===== config.mk =====
export PLATFORM = ihp-sg13g2
export DESIGN_NAME = i2c_bus_monitor
export DESIGN_NICKNAME = d
export VERILOG_FILES = /design/src/rtl/i2c_bus_monitor.sv
export SDC_FILE = /design/constraint.sdc
export NUM_CORES = 1
export LEC_CHECK = 0
export BUFFER_PORTS_ARGS = -buffer_cell sg13g2_buf_2
export CAP_MARGIN = 20
export CELL_PAD_IN_SITES_DETAIL_PLACEMENT = 0
export CELL_PAD_IN_SITES_GLOBAL_PLACEMENT = 1
export CORE_MARGIN = 20
export CORE_UTILIZATION = 47
export DETAILED_ROUTE_END_ITERATION = 10
export PLACE_DENSITY = 0.88
export SYNTH_ARGS = -nofsm -noshare
export SYNTH_HDL_FRONTEND = slang
export SYNTH_SLANG_ARGS = --single-unit

===== constraint.sdc =====
create_clock -name clk -period 1.4 [get_ports clk]
set_clock_uncertainty 0.1 [all_clocks]
set_input_delay 0.07 -clock clk [delete_from_list [all_inputs] [get_ports clk]]
set_output_delay 0.07 -clock clk [all_outputs]
set_load 0.05 [all_outputs]

===== src/rtl/i2c_bus_monitor.sv =====
// rtl/i2c_bus_monitor.sv - I2C pad synchroniser, glitch filter and bus-state tracker

// Two-flop synchroniser for an asynchronous pad input; resets to the idle-high bus level.
module i2c_sync2 (
    input  logic clk,
    input  logic rst_an,
    input  logic padIn,
    output logic syncOut
);
    logic [1:0] syncQ;

    // Shift the pad value through two flops to settle metastability.
    always_ff @(posedge clk or negedge rst_an) begin
        if (!rst_an) begin
            syncQ <= 2'b11;
        end else begin
            syncQ <= {syncQ[0], padIn};
        end
    end

    assign syncOut = syncQ[1];
endmodule

// Per-line glitch filter: the filtered level only follows the synchronised level once it
// has disagreed for FILT_LEN consecutive cycles. filtNext exposes the value the filter
// will hold after the coming edge, so edge/condition pulses can be registered alongside it.
module i2c_glitch_filter #(
    parameter int FILT_LEN = 3
) (
    input  logic clk,
    input  logic rst_an,
    input  logic syncIn,
    output logic filtOut,
    output logic filtNext
);
    localparam logic [3:0] FILT_LIM = 4'(FILT_LEN);

    logic [3:0] cnt;
    logic [3:0] cntInc;
    logic [3:0] cntNext;
    logic       filtQ;

    // Count disagreeing cycles; accept the new level when the count reaches the limit.
    always_comb begin
        cntInc   = cnt + 4'd1;
        cntNext  = 4'd0;
        filtNext = filtQ;
        if (syncIn != filtQ) begin
            if (cntInc >= FILT_LIM) begin
                filtNext = syncIn;
                cntNext  = 4'd0;
            end else begin
                cntNext  = cntInc;
            end
        end
    end

    // Filter state register.
    always_ff @(posedge clk or negedge rst_an) begin
        if (!rst_an) begin
            cnt   <= 4'd0;
            filtQ <= 1'b1;
        end else begin
            cnt   <= cntNext;
            filtQ <= filtNext;
        end
    end

    assign filtOut = filtQ;
endmodule

// Bus monitor top: levels, edge pulses, START/STOP, bus-busy and SDA hold qualifier.
module i2c_bus_monitor #(
    parameter int FILT_LEN    = 3,
    parameter int HOLD_CYCLES = 4,
    parameter int IDLE_CYCLES = 1024
) (
    input  logic       clk,
    input  logic       rst_an,
    input  logic       sclIn,
    input  logic       sdaIn,
    output logic [7:0] i2ctrans,
    output logic       active,
    output logic       count_hold_over
);
    localparam logic [7:0]  HOLD_LOAD = 8'(HOLD_CYCLES);
    localparam logic [15:0] IDLE_LIM  = 16'(IDLE_CYCLES);
    localparam logic        IDLE_EN   = (IDLE_CYCLES != 0);

    logic sclSync;
    logic sdaSync;
    logic sclFilt;
    logic sclFiltNext;
    logic sdaFilt;
    logic sdaFiltNext;

    logic sclRiseQ;
    logic sclFallQ;
    logic startQ;
    logic stopQ;
    logic lastSdaQ;

    logic sclRiseNext;
    logic sclFallNext;
    logic sclStable;
    logic startNext;
    logic stopNext;
    logic lastSdaNext;

    logic [15:0] idleCnt;
    logic [15:0] idleCntNext;
    logic        idleCond;
    logic        idleHit;
    logic        activeNext;

    logic [7:0]  holdCnt;
    logic [7:0]  holdCntNext;

    i2c_sync2 u_sclSync (
        .clk     (clk),
        .rst_an  (rst_an),
        .padIn   (sclIn),
        .syncOut (sclSync)
    );

    i2c_sync2 u_sdaSync (
        .clk     (clk),
        .rst_an  (rst_an),
        .padIn   (sdaIn),
        .syncOut (sdaSync)
    );

    i2c_glitch_filter #(.FILT_LEN(FILT_LEN)) u_sclFilt (
        .clk      (clk),
        .rst_an   (rst_an),
        .syncIn   (sclSync),
        .filtOut  (sclFilt),
        .filtNext (sclFiltNext)
    );

    i2c_glitch_filter #(.FILT_LEN(FILT_LEN)) u_sdaFilt (
        .clk      (clk),
        .rst_an   (rst_an),
        .syncIn   (sdaSync),
        .filtOut  (sdaFilt),
        .filtNext (sdaFiltNext)
    );

    // Decode transitions of the filtered lines; SDA changes only count as START/STOP
    // when SCL is high and not itself changing in the same cycle.
    always_comb begin
        sclRiseNext = ~sclFilt & sclFiltNext;
        sclFallNext = sclFilt & ~sclFiltNext;
        sclStable   = (sclFilt == sclFiltNext);
        startNext   = sclFilt & sclStable & sdaFilt & ~sdaFiltNext;
        stopNext    = sclFilt & sclStable & ~sdaFilt & sdaFiltNext;
        lastSdaNext = sclRiseNext ? sdaFiltNext : lastSdaQ;
    end

    // Register the pulses so they appear in the same cycle as the new filtered level.
    always_ff @(posedge clk or negedge rst_an) begin
        if (!rst_an) begin
            sclRiseQ <= 1'b0;
            sclFallQ <= 1'b0;
            startQ   <= 1'b0;
            stopQ    <= 1'b0;
            lastSdaQ <= 1'b1;
        end else begin
            sclRiseQ <= sclRiseNext;
            sclFallQ <= sclFallNext;
            startQ   <= startNext;
            stopQ    <= stopNext;
            lastSdaQ <= lastSdaNext;
        end
    end

    // Idle timer runs while both lines sit high and restarts on any START/STOP; it
    // saturates once the limit is reached (or at full scale when the timeout is off).
    always_comb begin
        idleCond    = sclFilt & sdaFilt & ~startQ & ~stopQ;
        idleHit     = IDLE_EN && (idleCnt == IDLE_LIM);
        idleCntNext = 16'd0;
        if (idleCond) begin
            if (idleHit || (idleCnt == 16'hFFFF)) begin
                idleCntNext = idleCnt;
            end else begin
                idleCntNext = idleCnt + 16'd1;
            end
        end
    end

    // Bus-busy: START sets, STOP or an expired idle timer clears.
    always_comb begin
        activeNext = active;
        if (startQ) begin
            activeNext = 1'b1;
        end else if (stopQ || idleHit) begin
            activeNext = 1'b0;
        end
    end

    // Hold counter reloads on every SCL fall and counts down to zero.
    always_comb begin
        holdCntNext = holdCnt;
        if (sclFallQ) begin
            holdCntNext = HOLD_LOAD;
        end else if (holdCnt != 8'd0) begin
            holdCntNext = holdCnt - 8'd1;
        end
    end

    // Bus-state registers.
    always_ff @(posedge clk or negedge rst_an) begin
        if (!rst_an) begin
            idleCnt <= 16'd0;
            active  <= 1'b0;
            holdCnt <= 8'd0;
        end else begin
            idleCnt <= idleCntNext;
            active  <= activeNext;
            holdCnt <= holdCntNext;
        end
    end

    assign count_hold_over = (holdCnt == 8'd0);
    assign i2ctrans = {stopQ, startQ, sclRiseQ, sclFallQ, lastSdaQ, sclSync, sdaFilt, sclFilt};
endmodule


==> results of run 1 <==
[cell families after synthesis]
family / count (synthesis)
and+or+nand+nor: 80
xor gates and xnor gates: 5
AOI/OAI and AO/OA: 30
DFF: 40
muxes: 3
buffers and inverters: 24
[layer usage]
metal / part of all wire / GRT usage
Metal4: 0.021 / 0
Metal3: 0.43 / 0.0724
Metal2: 0.55 / 0.111
Metal5: 0 / 0
[path summary, 6_finish.rpt]
path | startpoint | to | depth (start not counted)
setup / recovery | idleCnt[0]$_DFFE_PN0P_ | idleCnt[13]$_DFFE_PN0P_ | 4
hold / removal | u_sdaSync.syncQ[0]$_DFF_PN1_ | u_sdaSync.syncQ[1]$_DFF_PN1_ | 0
setup reg to reg | idleCnt[0]$_DFFE_PN0P_ | idleCnt[13]$_DFFE_PN0P_ | 4
hold reg to reg | u_sdaSync.syncQ[0]$_DFF_PN1_ | u_sdaSync.syncQ[1]$_DFF_PN1_ | 0
max in group asynchronous | rst_an | idleCnt[0]$_DFFE_PN0P_ | 3
min in group asynchronous | rst_an | idleCnt[7]$_DFFE_PN0P_ | 2
[timing repair]
item,CTS,global route
setup buffers,0,1
setup endpoints to repair,0,1
endpoints found under the hold margin,5,0
gates resized for setup,0,0
hold buffers,3,0
[power by group through the flow]
| stage | logic [mW] | clock network [mW] | registers, mW |
|---|---|---|---|
| 3_3_place_gp | 0.564 | 0 | 1.97 |
| 6_report | 0.587 | 0.479 | 1.96 |
| 3_5_place_dp | 0.579 | 0 | 1.98 |
| 2_1_floorplan | 0.409 | 0 | 1.97 |
| 5_1_grt | 0.643 | 0.526 | 1.98 |
| 4_1_cts | 0.589 | 0.490 | 1.96 |
[cells in the mapped netlist (3+ instances only)]
cell type	instances
a21oi_1	21
nand2b_1	3
mux2_1	3
inv_1	14
and2_1	5
xnor2_1	4
nand2_1	13
and3_1	3
and4_1	4
nor4_1	5
o21ai_1	7
nor2_1	14
nor3_1	10
nand3_1	9
or4_1	3
nand4_1	4
dfrbpq_1	40
buf_1	10
[state kept, by name, indices dropped and copies added (netlist names), 2 cells and up]
name             flops
u_sdaSync.syncQ      2
u_sdaFilt.cnt        2
u_sclFilt.cnt        2
holdCnt              8
idleCnt             16
u_sclSync.syncQ      2
[area by class of cell]
type | instances | area [um^2] | share of cell area
repair buffers | 27 | 247 | 0.0688
multi-input cells | 118 | 1170 | 0.327
inverters | 14 | 76.2 | 0.0213
flip-flops and latches | 40 | 1960 | 0.547
clock buffers | 9 | 131 | 0.0364
[worst max-delay path: stages, from the launching register on]
cell	delay (ps)
dfrbpq_1	250
nand4_1	230
nor4_2	340
and4_1	230
nor3_1	40
[per-stage QoR]
step | utilization | power [mW] | hold WS [ps] | instance area, um^2 | cells
after floorplan | - | 2.38 | 20.8 | 3280 | 182
after global placement | 0.516 | 2.53 | 80.6 | 3400 | 195
after detailed placement | 0.516 | 2.55 | 79.4 | 3400 | 195
after CTS | 0.543 | 3.04 | 97.1 | 3580 | 207
after global routing | 0.544 | 3.14 | 101 | 3590 | 208
final | 0.544 | 3.02 | 95.9 | 3590 | 208
==> impl_metrics.env, run 1 <==
export IMPL_status="complete, no violations"
export IMPL_fillers=352
export IMPL_dr_pass1_iters=4
export IMPL_critPathArrivalTime_ps=1310
export IMPL_cts_buffer_depth=2
export IMPL_synthTopCellsByArea="dfrbpq_1 (60%), a21oi_1 (5.8%), nor2_1 (3.1%)"
export IMPL_yosysSeqAreaShare=0.597
export IMPL_root_buffer="buf_4"
export IMPL_drv_slew=0
export IMPL_clk_pin_slew_ps=40
export IMPL_grt_pass1_wl_mm=7.61
export IMPL_postRouteAntennaNets=0
export IMPL_yosys_area_top_type="dfrbpq_1"
export IMPL_grt_ovfl_total=0
export IMPL_dieArea_um2=15300
export IMPL_synth_fp_nets=186
export IMPL_power_density_nw_per_um2=844
export IMPL_clock_sinks=40
export IMPL_p_seq_frac=0.648
export IMPL_drc_errors=0
export IMPL_p_clk_frac=0.158
export IMPL_synthCells=182
export IMPL_ys_types=25
export IMPL_finalCriticalPeriod_ps=1300
export IMPL_num_antenna_cells=0
export IMPL_die_w_um=124
export IMPL_wl_metal4_um=99
export IMPL_rsz0062_at_grt="no"
export IMPL_maxSlewHeadroom=0.871
export IMPL_ir_worst_vdd_uv=4740
export IMPL_die_h_um=124
export IMPL_fanout_violations=0
export IMPL_intPower_mw=2.28
export IMPL_maxCapViolCount=0
export IMPL_io_pins=14
export IMPL_dp_slack_ps=132
export IMPL_wl_metal3_mm=2.09
export IMPL_grt_max_degree=9
export IMPL_netSwitchingFraction=0.245
export IMPL_grt_pass1_vias=1301
export IMPL_cp_required_ps=1400
export IMPL_avgSynthCellArea_um2=18.0
export IMPL_ys_ff_latch=40
export IMPL_fin_setup_tns_ps=0
export IMPL_path_class="reg2reg"
export IMPL_post_route_period_util=0.930
export IMPL_synth_xor_area_frac=0.0221
export IMPL_nets=214
export IMPL_pwr_share_comb=0.194
export IMPL_drt_iter0_markers=78
export IMPL_rows=21
export IMPL_mostFrequentLayoutCells="dfrbpq_1 (40), a21oi_1 (21), inv_1 (14), nor2_1 (14)"
export IMPL_worst_slew_pin_slew_ps=323
export IMPL_synthMuxAreaShare=0.0166
export IMPL_hpwl_mm=3.46
export IMPL_p_sw_mw=0.740
export IMPL_synth_comb_area_leader="simple AND/OR/NAND/NOR gates"
export IMPL_io_buffers=13
export IMPL_tap_cell_count=0
export IMPL_vias=1372
export IMPL_clock_fmax_ghz=0.768
export IMPL_critPathLaunchType="flip-flop"
export IMPL_ys_warn_count=1
export IMPL_vias_per_cell=6.60
export IMPL_r2r_setup_slack_ps=100
export IMPL_drive_above_1_share=0.111
export IMPL_gp_congestion=0.486
export IMPL_cts_tree="done"
export IMPL_cts_made_buffers=9
export IMPL_area_delta_synth_final_pct=9.29
export IMPL_wirelength_mm=4.81
export IMPL_final_common_cell="dfrbpq_1"
export IMPL_hold_viol_final=0
export IMPL_end_kind="flip-flop"
export IMPL_coreArea_um2=6590
export IMPL_setup_viol=0
export IMPL_wl_per_cell_um=23.1
export IMPL_crit_fanout=7
export IMPL_p_leak_nw=206
export IMPL_synth_compound_area_frac=0.0852
export IMPL_synth_top_area_frac=0.597
export IMPL_yosys_area_share_simple=0.233
export IMPL_clkLatencyLatePin_ps=230
export IMPL_syn_area_um2=3280
export IMPL_dominantRegCellSynth="dfrbpq_1"
export IMPL_antenna_found_initial=0
export IMPL_grt_usage=0.0448
export IMPL_htree_num_levels=3
export IMPL_setup_ws_ps=98.7
export IMPL_hp_class="reg2reg"
export IMPL_initial_core_util=0.498
export IMPL_metal2_length_mm=2.63
Power figures use the tool's default switching activity.
==> run 2, diff against run 1 <==
ABC_CLOCK_PERIOD_IN_PS = 1400   (was unset)
CORE_UTILIZATION = 49   (was 47)
CTS_BUF_LIST = sg13g2_buf_2 sg13g2_buf_4 sg13g2_buf_8   (was unset)
PLACE_DENSITY = 0.91   (was 0.88)
SYNTH_HIERARCHICAL = 1   (was unset)
==> impl_metrics.env, run 2 <==
export IMPL_crit_slowest_cell="or4_1"
export IMPL_cts_buffer_depth=2
export IMPL_area_delta_synth_final_pct=7.77
export IMPL_maxCapViolCount=0
export IMPL_post_route_period_util=0.915
export IMPL_worst_slew_pin_slew_ps=248
export IMPL_mostFrequentLayoutCells="dfrbpq_1 (40), nor2_1 (17), nor3_1 (16), o21ai_1 (16), a21oi_1 (16)"
export IMPL_yosys_area_top_type="dfrbpq_1"
export IMPL_root_buffer="buf_4"
export IMPL_clock_sinks=40
export IMPL_ys_warn_count=7
export IMPL_cp_required_ps=1230
export IMPL_hp_class="reg2reg"
export IMPL_htree_num_levels=3
export IMPL_crit_chain="or4_1, buf_1, nor2_1, buf_2"
export IMPL_drc_errors=0
export IMPL_wl_per_cell_um=21.9
export IMPL_vias_per_cell=6.40
export IMPL_dr_pass1_iters=4
export IMPL_cts_made_buffers=9
export IMPL_largest_reg_flops=16
export IMPL_yosysSeqAreaShare=0.575
export IMPL_initial_core_util=0.517
export IMPL_clock_fmax_ghz=0.780
export IMPL_fanout_violations=0
export IMPL_finalCriticalPeriod_ps=1280
export IMPL_clk_pin_slew_ps=40
export IMPL_io_pins=14
export IMPL_nets=225
export IMPL_synth_most_common_cell="dfrbpq_1"
export IMPL_tap_cell_count=0
export IMPL_ir_worst_vdd_uv=9710
export IMPL_ys_types=27
export IMPL_stdcell_area_um2=3670
export IMPL_critPathLaunchType="flip-flop"
export IMPL_grt_ovfl_total=0
export IMPL_end_kind="output pin"
export IMPL_antenna_found_initial=0
export IMPL_status="complete, no violations"
export IMPL_die_w_um=123
export IMPL_clkLatencyLatePin_ps=220
export IMPL_die_h_um=123
export IMPL_grt_pass1_vias=1388
export IMPL_drv_slew=0
export IMPL_drt_iter0_markers=28
export IMPL_wirelength_mm=4.79
export IMPL_hpwl_mm=3.54
export IMPL_path_buf_inv=2
export IMPL_syn_area_um2=3410
export IMPL_synthTopCellsByArea="dfrbpq_1 (57%), a21oi_1 (4.3%), nor3_1 (4.3%)"
export IMPL_slowest_delay_ps=240
export IMPL_critPathArrivalTime_ps=1110
export IMPL_gp_congestion=0.499
export IMPL_path_class="reg2out"
export IMPL_avgSynthCellArea_um2=17.2
export IMPL_fin_cells=219
export IMPL_power_density_nw_per_um2=866
export IMPL_fillers=356
export IMPL_fin_setup_tns_ps=0
export IMPL_drive_above_1_share=0.137
export IMPL_coreArea_um2=6590
export IMPL_grt_usage=0.0456
export IMPL_crit_fanout=6
export IMPL_ys_ff_latch=40
export IMPL_num_antenna_cells=0
export IMPL_top_regs="idleCnt (16), holdCnt (8)"
export IMPL_cts_tree="done"
export IMPL_placed_cell_area_um2=3490
export IMPL_final_util=0.557
export IMPL_p_leak_nw=199
export IMPL_synthCells=198
export IMPL_final_common_cell="dfrbpq_1"
export IMPL_crit_family="simple AND/OR/NAND/NOR gates"
export IMPL_synth_commonest_cells="dfrbpq_1 (40), nor2_1 (17), a21oi_1 (16), nor3_1 (16), o21ai_1 (16)"
export IMPL_grt_max_degree=9
export IMPL_dp_cells=207
export IMPL_dominantRegCellSynth="dfrbpq_1"
export IMPL_regMostFlops="idleCnt"
export IMPL_postRouteAntennaNets=0
export IMPL_postCtsSetupBuffers=0
export IMPL_rsz0062_at_grt="no"
export IMPL_rows=21
export IMPL_maxSlewHeadroom=0.901
export IMPL_hold_viol_final=0
export IMPL_io_buffers=13
export IMPL_setup_viol=0
export IMPL_grt_pass1_wl_mm=7.88
export IMPL_dieArea_um2=15200
export IMPL_synth_fp_nets=202
export IMPL_vias=1401
export IMPL_synth_top_area_frac=0.575
## run 2: cell types whose count changed after synthesis, sizes merged, moves of 3 or more
| cell | change |
|---|---|
| o21ai | +9 |
| nor3 | +8 |
| a21oi | -5 |
| nor2b | +4 |
| xnor2 | -4 |
| and2 | -3 |
| nand2b | +3 |
| nor2 | +3 |
## run 2: layout make-up
class | count | area [um^2] | share of cell area
sequential | 40 | 1960 | 0.533
clock buffer | 9 | 131 | 0.0356
multi-input combinational | 131 | 1270 | 0.346
inverter | 15 | 88.9 | 0.0242
timing repair buffer | 24 | 225 | 0.0612
## run 2: metal layers
layer   global-route usage  part of all wire  wire length (um)
Metal2               0.108              0.53              2520
Metal3              0.0775              0.46              2210
Metal4                   0             0.011                53
Metal5                   0                 0                 0
## run 2: cell families after synthesis
group,Yosys count,synth area share
compound gates,34,0.0931
xor+xnor,2,0.00852
buf+inv,27,0.0527
flops,40,0.575
mux,3,0.0170
simple gates,92,0.254
## run 2: path summary, 6_finish.rpt
check                                        startpoint                            to  slack, ps  cells after the start
max in group asynchronous                        rst_an        idleCnt[2]$_DFFE_PN0P_        560                      3
setup reg to reg                 idleCnt[9]$_DFFE_PN0P_        idleCnt[0]$_DFFE_PN0P_        150                      4
hold / removal             u_sclSync/syncQ[0]$_DFF_PN1_  u_sclSync/syncQ[1]$_DFF_PN1_        100                      0
setup / recovery                 holdCnt[0]$_DFFE_PN0P_               count_hold_over        120                      4
hold reg to reg            u_sclSync/syncQ[0]$_DFF_PN1_  u_sclSync/syncQ[1]$_DFF_PN1_        100                      0
min in group asynchronous                        rst_an        idleCnt[7]$_DFFE_PN0P_        340                      2
## run 2: what timing repair did
item | 4_1_cts | 5_1_grt
endpoints found under the hold margin | 5 | 0
hold buffers | 3 | 0
endpoints found under the setup margin | 0 | 0
gates resized for setup | 0 | 0
## run 2: through the flow
step | power [mW] | hold WS [ps] | setup WS, ps
floorplan | 2.54 | 17.8 | 214
global placement | 2.72 | 80.3 | 195
detailed placement | 2.73 | 81.4 | 195
CTS | 3.21 | 102 | 114
global route | 3.34 | 104 | 9.15
finish | 3.18 | 99.3 | 119
## run 2: report_power, final
part	switching, mW	internal [mW]	total (mW)
sequential	0.102	1.85	1.96
combinational	0.489	0.262	0.751
clock	0.239	0.235	0.474
total	0.830	2.35	3.18
==> run 3, diff against run 2 <==
GPL_TIMING_DRIVEN = 0   (was unset)
==> impl_metrics.env, run 3 (synthesized netlist as in run 2, its figures left out) <==
export IMPL_status="complete, no violations"
export IMPL_metal2_length_mm=2.90
export IMPL_vias=1443
export IMPL_grt_pass1_vias=1477
export IMPL_r2r_start="idleCnt[7]$_DFFE_PN0P_"
export IMPL_p_clk_frac=0.147
export IMPL_largest_reg_flops=16
export IMPL_drv_slew=0
export IMPL_power_density_nw_per_um2=865
export IMPL_die_w_um=123
export IMPL_p_seq_frac=0.603
export IMPL_grt_max_degree=9
export IMPL_postCtsSetupBuffers=0
export IMPL_intPower_mw=2.38
export IMPL_gp_congestion=0.497
export IMPL_dieArea_um2=15200
export IMPL_grt_usage=0.0514
export IMPL_wirelength_mm=5.23
export IMPL_grt_ovfl_total=0
export IMPL_worst_slew_pin_slew_ps=294
export IMPL_rows=21
export IMPL_io_pins=14
export IMPL_root_buffer="buf_4"
export IMPL_critPathArrivalTime_ps=1060
export IMPL_coreArea_um2=6590
export IMPL_hpwl_mm=3.75
export IMPL_ctsResizeCount=0
export IMPL_wl_metal3_mm=2.24
export IMPL_postRouteAntennaNets=0
export IMPL_placed_cell_area_um2=3590
export IMPL_rsz0062_at_grt="no"
export IMPL_end_kind="output pin"
export IMPL_clock_sinks=40
export IMPL_cts_buffer_depth=2
export IMPL_grt_pass1_wl_mm=8.73
export IMPL_cts_made_buffers=9
export IMPL_stdcell_area_um2=3750
export IMPL_top_regs="idleCnt (16), holdCnt (8)"
export IMPL_cp_startpoint="holdCnt[0]$_DFFE_PN0P_"
export IMPL_crit_family="simple AND/OR/NAND/NOR gates"
export IMPL_netSwitchingFraction=0.266
export IMPL_cts_tree="done"
export IMPL_die_h_um=123
export IMPL_crit_fanout=8
export IMPL_crit_slowest_cell="or4_1"
export IMPL_pwr_share_comb=0.250
export IMPL_fanout_violations=0
export IMPL_hp_class="in2async"
export IMPL_crit_chain="or4_1, buf_2, nor2_1, buf_2"
export IMPL_initial_core_util=0.517
export IMPL_vias_per_cell=6.27
export IMPL_p_sw_mw=0.861
export IMPL_cp_required_ps=1230
export IMPL_maxCapViolCount=0
export IMPL_wl_metal4_um=93
export IMPL_num_antenna_cells=0
export IMPL_drc_errors=0
export IMPL_finalCriticalPeriod_ps=1230
export IMPL_ir_worst_vdd_uv=8710
export IMPL_fillers=352
export IMPL_multiInputGateArea_um2=1270
export IMPL_drt_iter0_markers=41
export IMPL_p_leak_nw=195
export IMPL_tap_cell_count=0
export IMPL_antenna_found_initial=0
export IMPL_critPathLaunchType="flip-flop"
export IMPL_clkLatencyLatePin_ps=230
export IMPL_path_buf_inv=2
export IMPL_mostFrequentLayoutCells="dfrbpq_1 (40), buf_1 (18), nor2_1 (17)"
export IMPL_final_common_cell="dfrbpq_1"
export IMPL_clk_pin_slew_ps=40
export IMPL_regMostFlops="idleCnt"
export IMPL_path_common_cell="buf_2"
export IMPL_clock_fmax_ghz=0.810
export IMPL_drive_above_1_share=0.139
export IMPL_htree_num_levels=3
export IMPL_hold_viol_final=0
export IMPL_setup_viol=0
export IMPL_fin_hold_ws_ps=60.8
export IMPL_slowest_delay_ps=210
export IMPL_nets=236
export IMPL_io_buffers=13
export IMPL_post_route_period_util=0.882
export IMPL_wl_per_cell_um=22.7
export IMPL_maxSlewHeadroom=0.883
export IMPL_fin_setup_tns_ps=0
export IMPL_area_delta_synth_final_pct=9.95
export IMPL_path_class="reg2out"
export IMPL_dr_pass1_iters=4
export IMPL_ff_latch_area_um2=1960
## run 3: cell types whose count changed in the layout (fill, tap and decap cells not counted)
cell,delta
buf_1,+10
buf_2,+2
dlygate4sd3_1,-1
## run 3: what timing repair did
item | in CTS | in global routing
hold endpoints to repair | 2 | 0
hold buffers | 2 | 0
endpoints found under the setup margin | 0 | 0
## run 3: final cells by class
| type | count | area share |
|---|---|---|
| sequential | 40 | 0.523 |
| clock buffer | 9 | 0.0349 |
| inverter | 15 | 0.0237 |
| multi-input combinational | 131 | 0.339 |
| timing repair buffer | 23 | 0.0557 |
| buffer | 12 | 0.0242 |
## run 3: metal layers
metal | GRT usage | part of all wire
Metal4 | 0 | 0.018
Metal2 | 0.140 | 0.55
Metal5 | 0 | 0
Metal3 | 0.0745 | 0.43
## run 3: through the flow
stage	total power, mW	utilization	std cells	setup WS, ps
floorplan	2.54	-	198	214
global placement	2.75	0.535	211	197
detailed placement	2.79	0.544	219	190
CTS	3.27	0.569	230	163
global route	3.41	0.569	230	57.3
finish	3.24	0.569	230	166
## run 3: worst paths after layout
path                                                 to  slack, ps  depth (start not counted)
hold / removal                  idleCnt[15]$_DFFE_PN0P_         60                          2
hold reg to reg            u_sclSync/syncQ[1]$_DFF_PN1_        100                          0
setup / recovery                        count_hold_over        170                          4
min in group clk           u_sclSync/syncQ[1]$_DFF_PN1_        100                          0
max in group asynchronous        holdCnt[7]$_DFFE_PN0P_        580                          4
setup reg to reg                 idleCnt[4]$_DFFE_PN0P_        170                          4
## run 3: power by group through the flow
stage                     combinational, mW  sequential [mW]  clock, mW
after detailed placement              0.813             1.97          0
after CTS                             0.825             1.95      0.493
after global placement                0.782             1.97          0
final                                 0.810             1.96      0.477
after floorplan                       0.576             1.97          0
after global routing                  0.900             1.97      0.539
